File: config.mk
export PLATFORM = asap7
export DESIGN_NAME = wave_capture
export DESIGN_NICKNAME = d
export VERILOG_FILES = /design/src/rtl/wave_capture.sv
export SDC_FILE = /design/constraint.sdc
export NUM_CORES = 1
export LEC_CHECK = 0
export ABC_AREA = 1
export BUFFER_PORTS_ARGS = -buffer_cell BUFx2_ASAP7_75t_R
export CORE_MARGIN = 0.75
export CORE_UTILIZATION = 49
export CORNER = BC
export CTS_CLUSTER_DIAMETER = 40
export CTS_CLUSTER_SIZE = 24
export DETAILED_ROUTE_END_ITERATION = 8
export HOLD_SLACK_MARGIN = 8.0
export PLACE_DENSITY = 0.77
export SETUP_SLACK_MARGIN = 50.0
export SLEW_MARGIN = 20
export SYNTH_ARGS = -nofsm -noshare
export SYNTH_HDL_FRONTEND = slang
export SYNTH_SLANG_ARGS = --single-unit
File: constraint.sdc
# times in ps, capacitances in fF
create_clock -name clk -period 180 [get_ports clk]
set_input_delay 18 -clock clk [delete_from_list [all_inputs] [get_ports clk]]
set_output_delay 18 -clock clk [all_outputs]
set_load 0.5 [all_outputs]
File: src/rtl/wave_capture.sv
// Captures one trigger-aligned frame of audio samples into the back half of the
// double-buffered waveform RAM and flips the displayed half during display idle.
module wave_capture #(
  parameter int SAMPLE_WIDTH = 16,
  parameter int COUNT_WIDTH  = 8
) (
  input  logic                    clk,
  input  logic                    reset,
  input  logic                    new_sample_ready,
  input  logic [SAMPLE_WIDTH-1:0] new_sample_in,
  input  logic                    wave_display_idle,
  output logic [COUNT_WIDTH:0]    write_address,
  output logic                    write_enable,
  output logic [7:0]              write_sample,
  output logic                    read_index,
  output logic [1:0]              debug_state
);

  typedef enum logic [1:0] {
    S_ARMED  = 2'd0,
    S_ACTIVE = 2'd1,
    S_WAIT   = 2'd2
  } state_t;

  state_t                  state;
  logic [COUNT_WIDTH-1:0]  count;
  logic [SAMPLE_WIDTH-1:0] prev_sample;
  logic [7:0]              sample_conv;
  logic                    zero_cross;
  logic                    unused_bits;

  // Offset-binary: flip the sign bit of the top byte.
  assign sample_conv = {~new_sample_in[SAMPLE_WIDTH-1], new_sample_in[SAMPLE_WIDTH-2 -: 7]};
  assign zero_cross  = new_sample_ready && prev_sample[SAMPLE_WIDTH-1] &&
                       !new_sample_in[SAMPLE_WIDTH-1];
  assign unused_bits = ^{prev_sample[SAMPLE_WIDTH-2:0], new_sample_in[SAMPLE_WIDTH-9:0]};
  assign debug_state = state;

  always_ff @(posedge clk or posedge reset) begin
    if (reset) begin
      state         <= S_ARMED;
      read_index    <= 1'b0;
      count         <= '0;
      prev_sample   <= '0;
      write_enable  <= 1'b0;
      write_address <= '0;
      write_sample  <= '0;
    end else begin
      write_enable <= 1'b0;
      if (new_sample_ready) prev_sample <= new_sample_in;
      case (state)
        S_ARMED: begin
          if (zero_cross) begin
            write_enable  <= 1'b1;
            write_address <= {~read_index, {COUNT_WIDTH{1'b0}}};
            write_sample  <= sample_conv;
            count         <= {{(COUNT_WIDTH-1){1'b0}}, 1'b1};
            state         <= S_ACTIVE;
          end
        end
        S_ACTIVE: begin
          if (new_sample_ready) begin
            write_enable  <= 1'b1;
            write_address <= {~read_index, count};
            write_sample  <= sample_conv;
            count         <= count + 1'b1;
            // Last slot: count wraps to zero and the frame waits for a swap.
            if (&count) state <= S_WAIT;
          end
        end
        S_WAIT: begin
          if (wave_display_idle) begin
            read_index <= ~read_index;
            state      <= S_ARMED;
          end
        end
        default: state <= S_ARMED;
      endcase
    end
  end

endmodule

==> summary.md, run 1 <==
| Metric | Value |
|---|---|
| Cell row count | `25` |
| Worst-Margin Slew | `68.7 ps` |
| Max-cap viol count | `0` |
| Starting Density | `0.514` |
| Total Power | `0.00136 W` |
| Final setup viols | `0` |
| Clock transition at the registers of the reported paths | `23 ps` |
| Achievable Freq | `5990 MHz` |
| IO Pins | `41` |
| First-iteration detailed-routing DRC count | `12` |
| Max H-tree Level | `2` |
| Post-DP HPWL | `294 µm` |
| Worst EP required | `205 ps` |
| Die area | `72.6 µm²` |
| Dominant cells by area after synthesis | `DFFASRHQNx1, NAND2x1, OAI21x1` |
| HP Class | `input pin to flip-flop` |
| Final net count | `317` |
| Die Height | `8.52 µm` |
| First-pass GRT wire length | `775 µm` |
| Post-synth top area cell | `DFFASRHQNx1` |
| Routed vias/inst | `5.36` |
| Worst setup path class | `flip-flop to flip-flop` |
| Core footprint | `47.0 µm²` |
| Max_slew headroom | `0.785` |
| Remaining global-route overflow | `0` |
| GRT Total Usage | `0.0884` |
| Ant diodes | `0` |
| Width of the die | `8.52 µm` |
| VDD IR max | `8.65 mV` |
| IO buf count | `32` |
| Cell Pwr Density | `37600 nW/µm²` |
| Synth-to-layout area growth | `49.8%` |
| Layout Skew | `2.79 ps` |
| Unrepaired setup endpoints after global routing | `yes` |
| Worst setup EP type | `flip-flop` |
| Fin. Hold Viols | `0` |
| Clock sinks | `30` |
| Startpoint types | `flip-flop` |
| Post-layout util | `0.770` |
| Commonest non-fill, non-tap cells in the layout | `BUFx2, BUFx3, DFFASRHQNx1, TIEHIx1, INVx1` |
| Yosys warns | `1` |
| Final-report max-slew violation count | `0` |
| Fraction of layout cells with a size suffix above 1 | `0.440` |
| Synth top area share | `0.470` |
| Clock Tree Buf Depth | `2` |
| Avg Inst Size Synth | `0.145 µm²` |
| DRC viols | `0` |
| Largest net degree at the start of global routing | `31` |
| Post-Synthesis Cells | `167` |
| Clock latency on the worst-skew pair | `37 ps` |
| Vias in the first global route | `1742` |
| Final Hold Slack | `11.0 ps` |
| Via count | `1866` |
| Wire length per cell | `1.36 µm` |
| Tmin final | `167 ps` |
| Slack of the critical path | `12.9 ps` |
| Cts bufs inserted | `5` |
| Root Driver | `BUFx2` |
| CP Max Fanout | `5` |
| Leakage | `20.3 nW` |
| Status | `completed` |
| Flop and latch count out of synthesis | `30` |
| First drt pass iteration count | `2` |
| Seq/Total Area, Yosys | `0.470` |
| Pre-CTS setup slack | `5.88 ps` |
| Remaining antenna violation count after routing | `0` |
| Final worst-path cycle share | `0.928` |
| Final Wtd Congestion | `0.509` |
| Commonest non-fill, non-tap cell in the layout | `BUFx2` |
| Routed wire length | `474 µm` |
| Synth Cell Area | `24.2 µm²` |
| Crit path DAT | `192 ps` |
| CTS tree | `built` |
| Synth cell types | `23` |
## synth_stat cells
| master | count |
|---|---|
| DFFASRHQNx1 | 30 |
| INVx1 | 30 |
| NAND2x1 | 27 |
| OAI21x1 | 18 |
| NOR2x1 | 15 |
| AOI21x1 | 6 |
| NAND3x1 | 5 |
| OAI22x1 | 5 |
| AND3x1 | 4 |
| OA21x2 | 4 |
| AND2x2 | 3 |
| AO21x1 | 3 |
| XOR2x2 | 3 |
| BUFx2 | 2 |
| BUFx3 | 2 |
| BUFx6f | 2 |
| NOR3x1 | 2 |
| BUFx12f | 1 |
| INVx3 | 1 |
| INVx6 | 1 |
| NAND2x2 | 1 |
| NOR2x2 | 1 |
| TIEHIx1 | 1 |
## layout make-up
| type | count | area (µm²) |
|---|---|---|
| flip-flops and latches | 30 | 11.4 |
| multi-input cells | 97 | 10.8 |
| fillers | 216 | 10.8 |
| repair buffers | 101 | 9.04 |
| inverters | 32 | 1.55 |
| well taps | 50 | 1.46 |
| tie cells | 30 | 1.31 |
| clock buffers | 6 | 0.539 |
| clock inverters | 2 | 0.146 |
## worst max-delay path, cell delays in order (launching register included)
cell         delay [ps]
DFFASRHQNx1          45
BUFx6f               19
INVx6                 7
NOR2x2                9
NAND2x2              11
OAI21x1              18
BUFx6f               20
BUFx3                16
OAI22x1               8
## routing by layer
metal	up-vias	wire, µm	global-route usage
M6	0	0	0
M2	1014	157	0.175
M4	22	38	0.0326
M5	0	17	0.0267
M7	-	0	0
M3	89	260	0.193
M1	741	-	-
## where the power goes
group	internal (W)	switching [W]
Sequential	0.000321	0.0000499
Clock	0.0000682	0.0000930
Combinational	0.000443	0.000386
Total	0.000832	0.000529
## sequential cells by signal, summed over array words and instances (netlist names)
signal and cells:
prev_sample 1, count 8, write_enable 1, write_sample 8, debug_state 2, write_address 9, read_index 1
## logic make-up (layout without fill, tap and decap cells)
kind of cell | Yosys count | in the layout | synth area share
xor+xnor | 3 | 3 | 0.0199
buf+inv | 39 | 141 | 0.0983
flops | 30 | 30 | 0.470
other cells | 1 | 30 | 0.00181
simple gates | 58 | 58 | 0.236
compound gates | 36 | 36 | 0.174
## what timing repair did
item / 4_1_cts / 5_1_grt
gates cloned: 1 / 0
endpoints found under the setup margin: 31 / 43
endpoints found under the hold margin: 39 / 0
gates resized for setup: 9 / 14
hold buffers: 18 / 0
pin swaps: 5 / 2
setup buffers: 15 / 20
## worst paths after layout
path / slack [ps] / depth (start not counted) / startpoint / end
min in group asynchronous: 15 / 4 / reset / count[2]
max in group asynchronous: 147 / 4 / reset / debug_state[0]
worst max register to register: 13 / 8 / debug_state[1] / write_address[4]
worst max-delay path: 13 / 8 / debug_state[1] / write_address[4]
worst min-delay path: 11 / 3 / wave_display_idle / read_index
worst min register to register: 38 / 1 / write_sample[4] / write_sample[4]
## per-stage QoR
step | TNS [ps] | instances | instance area, µm²
after floorplan | -57.4 | 196 | 25.4
after global placement | 0 | 286 | 29.9
after detailed placement | 0 | 286 | 29.9
after CTS | 0 | 328 | 33.9
after global routing | 0 | 348 | 36.2
final | 0 | 348 | 36.2
(Power assumes the default switching activity.)
==> run 2, diff against run 1 <==
--- a/config.mk
+++ b/config.mk
@@ -8,13 +8,13 @@
 export ABC_AREA = 1
 export BUFFER_PORTS_ARGS = -buffer_cell BUFx2_ASAP7_75t_R
 export CORE_MARGIN = 0.75
-export CORE_UTILIZATION = 49
+export CORE_UTILIZATION = 45
 export CORNER = BC
 export CTS_CLUSTER_DIAMETER = 40
 export CTS_CLUSTER_SIZE = 24
 export DETAILED_ROUTE_END_ITERATION = 8
 export HOLD_SLACK_MARGIN = 8.0
-export PLACE_DENSITY = 0.77
+export PLACE_DENSITY = 0.72
 export SETUP_SLACK_MARGIN = 50.0
 export SLEW_MARGIN = 20
 export SYNTH_ARGS = -nofsm -noshare
==> run 2 against run 1 <==
Total power decreased by 0.42%. Register-to-register slack about the same. Flip-flop and latch count did not move. Critical endpoint is now write_address[0].
==> summary.md, run 2 (same netlist as run 1, synthesis figures left out) <==
| Metric | Value |
|---|---|
| Status | `completed (unchanged)` |
| Post-placement cell area | `29.9 µm² (about the same)` |
| Cell Pwr Density | `38100 nW/µm² (was 37600 nW/µm²)` |
| Commonest non-fill, non-tap cells in the layout | `BUFx2, DFFASRHQNx1, TIEHIx1 (was BUFx2, BUFx3, DFFASRHQNx1, TIEHIx1, INVx1)` |
| Final Hold Slack | `10.5 ps (was 11.0 ps)` |
| Routed vias/inst | `5.35 (was 5.36)` |
| Clock sinks | `30 (unchanged)` |
| Commonest non-fill, non-tap cell in the layout | `BUFx2 (unchanged)` |
| Via count | `1820 (was 1866)` |
| M3 routed WL | `229 µm (was 260 µm)` |
| Tmin final | `167 ps (about the same)` |
| Cts bufs inserted | `5 (unchanged)` |
| Worst setup EP type | `flip-flop (unchanged)` |
| Critical-path top delay cell | `DFFASRHQNx1 (unchanged)` |
| Crit path DAT | `191 ps (was 192 ps)` |
| Root Driver | `BUFx2 (unchanged)` |
| Final worst-path cycle share | `0.928 (about the same)` |
| Critical Path Most Common Cell | `NAND2x1 (was BUFx6f)` |
| Layout Skew | `2.85 ps (was 2.79 ps)` |
| First-pass GRT wire length | `742 µm (was 775 µm)` |
| Final net count | `307 (was 317)` |
| Unrepaired setup endpoints after global routing | `yes (unchanged)` |
| GRT Total Usage | `0.0762 (was 0.0884)` |
| IO Pins | `41 (unchanged)` |
| Final Wtd Congestion | `0.514 (was 0.509)` |
| Reg2Reg Launch Point | `debug_state[0] (was debug_state[1])` |
| Clock transition at the registers of the reported paths | `21 ps (was 23 ps)` |
| Width of the die | `8.83 µm (was 8.52 µm)` |
| Number of flip-flops in the largest register | `9 (unchanged)` |
| Clock Tree Buf Depth | `2 (unchanged)` |
| First drt pass iteration count | `2 (unchanged)` |
| Max H-tree Level | `2 (unchanged)` |
| CP Max Fanout | `5 (unchanged)` |
| Max_slew headroom | `0.755 (was 0.785)` |
| Clock latency on the worst-skew pair | `36 ps (was 37 ps)` |
| M4 wire length | `33 µm (was 38 µm)` |
| IO buf count | `32 (unchanged)` |
| Most flops, register | `write_address (unchanged)` |
| Largest net degree at the start of global routing | `31 (unchanged)` |
| Fin. Hold Viols | `0 (unchanged)` |
| Slowest cell delay on critical path | `49 ps (was 45 ps)` |
| First-iteration detailed-routing DRC count | `11 (was 12)` |
| Ant diodes | `0 (unchanged)` |
| Top Layer Used | `M5 (unchanged)` |
| Worst EP required | `204 ps (was 205 ps)` |
| Largest regs | `write_address (9), count (8), write_sample (8) (unchanged)` |
| Routed wire length | `450 µm (was 474 µm)` |
| Remaining global-route overflow | `0 (unchanged)` |
| Synth-to-layout area growth | `47.3% (was 49.8%)` |
| Die area | `78.0 µm² (was 72.6 µm²)` |
| HP Class | `input pin to flip-flop (unchanged)` |
| Pre-CTS setup slack | `4.49 ps (was 5.88 ps)` |
| Cell Chain, Critical Path | `BUFx6f, INVx3, NAND2x1, NOR2x1, AOI21x1, BUFx3, NAND2x1, AND2x2 (was BUFx6f, INVx6, NOR2x2, NAND2x2, OAI21x1, BUFx6f, BUFx3, OAI22x1)` |
| CP Launch Point | `debug_state[0] (was debug_state[1])` |
| Startpoint types | `flip-flop (unchanged)` |
| Fraction of layout cells with a size suffix above 1 | `0.417 (was 0.440)` |
| Starting Density | `0.472 (was 0.514)` |
| Die Height | `8.83 µm (was 8.52 µm)` |
| Setup_tns | `0 ps (unchanged)` |
| Post-DP HPWL | `285 µm (was 294 µm)` |
| CTS tree | `built (unchanged)` |
| DRC viols | `0 (unchanged)` |
| Worst setup path class | `flip-flop to flip-flop (unchanged)` |
| Vias in the first global route | `1670 (was 1742)` |
| Wire length per cell | `1.32 µm (was 1.36 µm)` |
| Cell row count | `26 (was 25)` |
| Final setup viols | `0 (unchanged)` |
| VDD IR max | `8.83 mV (was 8.65 mV)` |
| Filler cell count | `266 (was 216)` |
| Final-report max-slew violation count | `0 (unchanged)` |
| WL M2 | `170 µm (was 157 µm)` |
| Max-cap viol count | `0 (unchanged)` |
| Remaining antenna violation count after routing | `0 (unchanged)` |
| Core footprint | `51.2 µm² (was 47.0 µm²)` |
| Slack of the critical path | `13.0 ps (was 12.9 ps)` |
| Leakage | `19.3 nW (was 20.3 nW)` |
| Design area | `35.6 µm² (was 36.2 µm²)` |
| Worst-Margin Slew | `78.3 ps (was 68.7 ps)` |
| Achievable Freq | `5990 MHz (about the same)` |
| Worst Hold Launch | `new_sample_in[15] (was wave_display_idle)` |
## run 2: changes by cell type in the layout (fill, tap and decap cells not counted)
cell,change
BUFx3,-13
BUFx6f,+3
BUFx2,+2
BUFx12,+1
BUFx4f,-1
INVx3,-1
INVx4,-1
NAND2x1,+1
NAND2x2,-1
## run 2: cell type report
cell class | instances | area [µm²] | share of cell area
Inverter | 32 | 1.53 | 0.0430
Multi-Input combinational cell | 97 | 10.7 | 0.302
Clock buffer | 8 | 0.846 | 0.0237
Tap cell | 52 | 1.52 | 0.0426
Sequential cell | 30 | 11.4 | 0.319
Timing Repair Buffer | 91 | 8.30 | 0.233
Tie cell | 30 | 1.31 | 0.0368
## run 2: worst max-delay path: cells and delay by family (launching register included)
kind	cells	cell delay, ps
and+or+nand+nor	4	40
buffers and inverters	3	46
AOI/OAI and AO/OA	1	17
DFF	1	49
## run 2: path summary, 6_finish.rpt
| path | endpoint | slack (ps) | cells after the start |
|---|---|---|---|
| setup reg to reg | write_address[0] | 13 | 8 |
| setup / recovery | write_address[0] | 13 | 8 |
| hold / removal | write_sample[7] | 11 | 4 |
| max in group asynchronous | count[4] | 144 | 4 |
| min in group asynchronous | write_address[1] | 14 | 4 |
| hold reg to reg | write_address[3] | 38 | 1 |
## run 2: repair_timing
| action | 4_1_cts | 5_1_grt |
|---|---|---|
| pin swaps | 7 | 2 |
| endpoints found under the setup margin | 31 | 34 |
| setup buffers | 20 | 6 |
| gates cloned | 2 | 0 |
| hold buffers | 17 | 0 |
| hold endpoints to repair | 39 | 0 |
| resized for setup | 12 | 9 |
## run 2: metal layers
metal / global-route usage / up-vias
M1: - / 721
M2: 0.165 / 1000
M3: 0.155 / 75
M4: 0.0266 / 24
M5: 0.0240 / 0
M6: 0 / 0
M7: 0 / -
## run 2: where the power goes
part / internal, W / switching (W) / leakage (nW)
sequential: 0.000321 / 0.0000548 / 3.26
clock: 0.000106 / 0.0000854 / 0.641
combinational: 0.000422 / 0.000366 / 15.4
## run 2: through the flow
stage	utilization	total power, W	cells
floorplan	-	0.000803	196
global placement	0.585	0.000954	287
detailed placement	0.585	0.000958	287
CTS	0.679	0.00130	334
global route	0.696	0.00141	340
finish	0.696	0.00136	340
==> run 3, diff against run 2 <==
==> constraint.sdc (replaced) <==
# times in ps, capacitances in fF
create_clock -name clk -period 180 [get_ports clk]
set_input_delay 9 -clock clk [delete_from_list [all_inputs] [get_ports clk]]
set_output_delay 9 -clock clk [all_outputs]
set_load 0.5 [all_outputs]
==> run 3 against run 2 <==
Total power up 1.1%. Design area up 2.6%. Via count up 1.7%. Critical path type unchanged. Critical endpoint is now write_sample[7]. Largest cell class unchanged.
==> summary.md, run 3 (same netlist as run 1, synthesis figures left out) <==
| Metric | Value |
|---|---|
| Status | `completed (unchanged)` |
| Worst EP required | `203 ps (was 204 ps)` |
| Final worst-path cycle share | `0.926 (was 0.928)` |
| Tmin final | `167 ps (about the same)` |
| WL M2 | `167 µm (was 170 µm)` |
| IO Pins | `41 (unchanged)` |
| HP Class | `input pin to flip-flop (unchanged)` |
| Fin. Hold Viols | `0 (unchanged)` |
| First-iteration detailed-routing DRC count | `11 (unchanged)` |
| Final setup viols | `0 (unchanged)` |
| Final Wtd Congestion | `0.514 (about the same)` |
| First drt pass iteration count | `2 (unchanged)` |
| Net Sw Frac | `0.375 (was 0.374)` |
| Total Power | `0.00137 W (was 0.00136 W)` |
| Clock transition at the registers of the reported paths | `20 ps (was 21 ps)` |
| Fraction of layout cells with a size suffix above 1 | `0.438 (was 0.417)` |
| Remaining antenna violation count after routing | `0 (unchanged)` |
| Wire length per cell | `1.26 µm (was 1.32 µm)` |
| First-pass GRT wire length | `759 µm (was 742 µm)` |
| Die Height | `8.83 µm (unchanged)` |
| Routed vias/inst | `5.27 (was 5.35)` |
| Clock latency on the worst-skew pair | `36 ps (about the same)` |
| Critical-path top delay cell | `DFFASRHQNx1 (unchanged)` |
| Routed wire length | `442 µm (was 450 µm)` |
| Clock sinks | `30 (unchanged)` |
| Synth-to-layout area growth | `51.2% (was 47.3%)` |
| Worst-Margin Slew | `69.2 ps (was 78.3 ps)` |
| Comb power frac | `0.585 (was 0.581)` |
| Final net count | `318 (was 307)` |
| Cell Pwr Density | `37500 nW/µm² (was 38100 nW/µm²)` |
| M3 routed WL | `233 µm (was 229 µm)` |
| Die area | `78.0 µm² (unchanged)` |
| M4 wire length | `30 µm (was 33 µm)` |
| Worst setup path class | `flip-flop to flip-flop (unchanged)` |
| Leakage | `19.8 nW (was 19.3 nW)` |
| Cell row count | `26 (unchanged)` |
| IO buf count | `32 (unchanged)` |
| CTS tree | `built (unchanged)` |
| CP Max Fanout | `8 (was 5)` |
| Worst setup EP type | `flip-flop (unchanged)` |
| P_sw | `0.000514 W (was 0.000507 W)` |
| Unrepaired setup endpoints after global routing | `yes (unchanged)` |
| Ant diodes | `0 (unchanged)` |
| Commonest non-fill, non-tap cell in the layout | `BUFx2 (unchanged)` |
| Slowest cell delay on critical path | `44 ps (was 49 ps)` |
| Vias in the first global route | `1799 (was 1670)` |
| Root Driver | `BUFx2 (unchanged)` |
| Number of flip-flops in the largest register | `9 (unchanged)` |
| Clock power share | `0.139 (was 0.141)` |
| DRC viols | `0 (unchanged)` |
| Clock Tree Buf Depth | `2 (unchanged)` |
| Number of placed instances, taps included | `288 (was 287)` |
| Post-placement cell area | `30.0 µm² (was 29.9 µm²)` |
| Layout Skew | `2.79 ps (was 2.85 ps)` |
| Part of the power in registers | `0.276 (was 0.277)` |
| Achievable Freq | `6000 MHz (was 5990 MHz)` |
| Max H-tree Level | `2 (unchanged)` |
| GRT Total Usage | `0.0765 (was 0.0762)` |
| Max-cap viol count | `0 (unchanged)` |
| Max_slew headroom | `0.784 (was 0.755)` |
| Largest regs | `write_address (9), count (8), write_sample (8) (unchanged)` |
| VDD IR max | `9.07 mV (was 8.83 mV)` |
| Fin cells | `351 (was 340)` |
| Critical Path Most Common Cell | `BUFx6f (was NAND2x1)` |
| Design area | `36.6 µm² (was 35.6 µm²)` |
| Cts bufs inserted | `5 (unchanged)` |
| Most flops, register | `write_address (unchanged)` |
| Remaining global-route overflow | `0 (unchanged)` |
| Via count | `1851 (was 1820)` |
| Startpoint types | `flip-flop (unchanged)` |
| Post-DP HPWL | `276 µm (was 285 µm)` |
| Int Power | `0.000856 W (was 0.000849 W)` |
| Starting Density | `0.472 (unchanged)` |
| Largest net degree at the start of global routing | `31 (unchanged)` |
| Final-report max-slew violation count | `0 (unchanged)` |
| Width of the die | `8.83 µm (unchanged)` |
| Crit path DAT | `190 ps (was 191 ps)` |
| Cell Chain, Critical Path | `BUFx6f, INVx6, NOR2x2, NAND2x2, OAI21x1, BUFx6f, NAND2x1, OA21x2 (was BUFx6f, INVx3, NAND2x1, NOR2x1, AOI21x1, BUFx3, NAND2x1, AND2x2)` |
| Commonest non-fill, non-tap cells in the layout | `BUFx2, INVx1, DFFASRHQNx1, TIEHIx1, BUFx3 (was BUFx2, DFFASRHQNx1, TIEHIx1)` |
| Core footprint | `51.2 µm² (unchanged)` |
-- run 3: cell types whose count changed in the layout (fill, tap and decap cells not counted), sizes merged --
cell	delta
BUF	+11
-- run 3: area by class of cell --
cell class,count,area (µm²)
Clock buffer,8,0.846
Fill cell,254,14.6
Inverter,32,1.50
Multi-Input combinational cell,97,10.9
Sequential cell,30,11.4
Tap cell,52,1.52
Tie cell,30,1.31
Timing Repair Buffer,102,9.07
-- run 3: power groups by stage --
stage / registers (W) / logic (W) / clock network [W]
final: 0.000378 / 0.000802 / 0.000191
after CTS: 0.000377 / 0.000750 / 0.000193
after global placement: 0.000386 / 0.000572 / 0
after detailed placement: 0.000387 / 0.000573 / 0
after floorplan: 0.000385 / 0.000417 / 0
after global routing: 0.000384 / 0.000838 / 0.000200
-- run 3: repair_timing --
action	4_1_cts	5_1_grt
setup endpoints to repair	31	31
pin swaps	2	7
hold buffers	28	0
setup buffers	23	3
cloned	1	0
endpoints found under the hold margin	40	0
gates resized for setup	13	8
-- run 3: through the flow --
| step | hold WS [ps] | util | worst slack (ps) | TNS, ps |
|---|---|---|---|---|
| 2_1_floorplan | 11.4 | - | -5.18 | -57.4 |
| 3_3_place_gp | 24.4 | 0.585 | 6.30 | 0 |
| 3_5_place_dp | 24.7 | 0.585 | 5.12 | 0 |
| 4_1_cts | 9.88 | 0.697 | 15.6 | 0 |
| 5_1_grt | 12.8 | 0.714 | 8.92 | 0 |
| 6_report | 14.8 | 0.714 | 13.3 | 0 |
-- run 3: metal layers --
layer  vias up  track usage  share of wire
M2        1002        0.163           0.38
M3          86        0.159           0.53
M1         742            -              -
M4          21       0.0288          0.068
M7           -            0              0
M5           0       0.0213          0.025
M6           0            0              0
-- run 3: critical path: cells and delay by family, from the launching register on --
kind | cells | cell delay, ps
buf+inv | 3 | 45
flops | 1 | 44
compound gates | 2 | 33
simple gates | 3 | 29
-- run 3: worst paths after layout --
| path | startpoint | end | slack, ps | depth (start not counted) |
|---|---|---|---|---|
| max | debug_state[1] | write_sample[7] | 13 | 8 |
| min | new_sample_in[15] | write_sample[7] | 15 | 5 |
| max reg2reg | debug_state[1] | write_sample[7] | 13 | 8 |
| min reg2reg | write_address[7] | write_address[7] | 38 | 1 |
| max in group asynchronous | reset | debug_state[1] | 142 | 5 |
| min in group asynchronous | reset | write_enable | 18 | 5 |
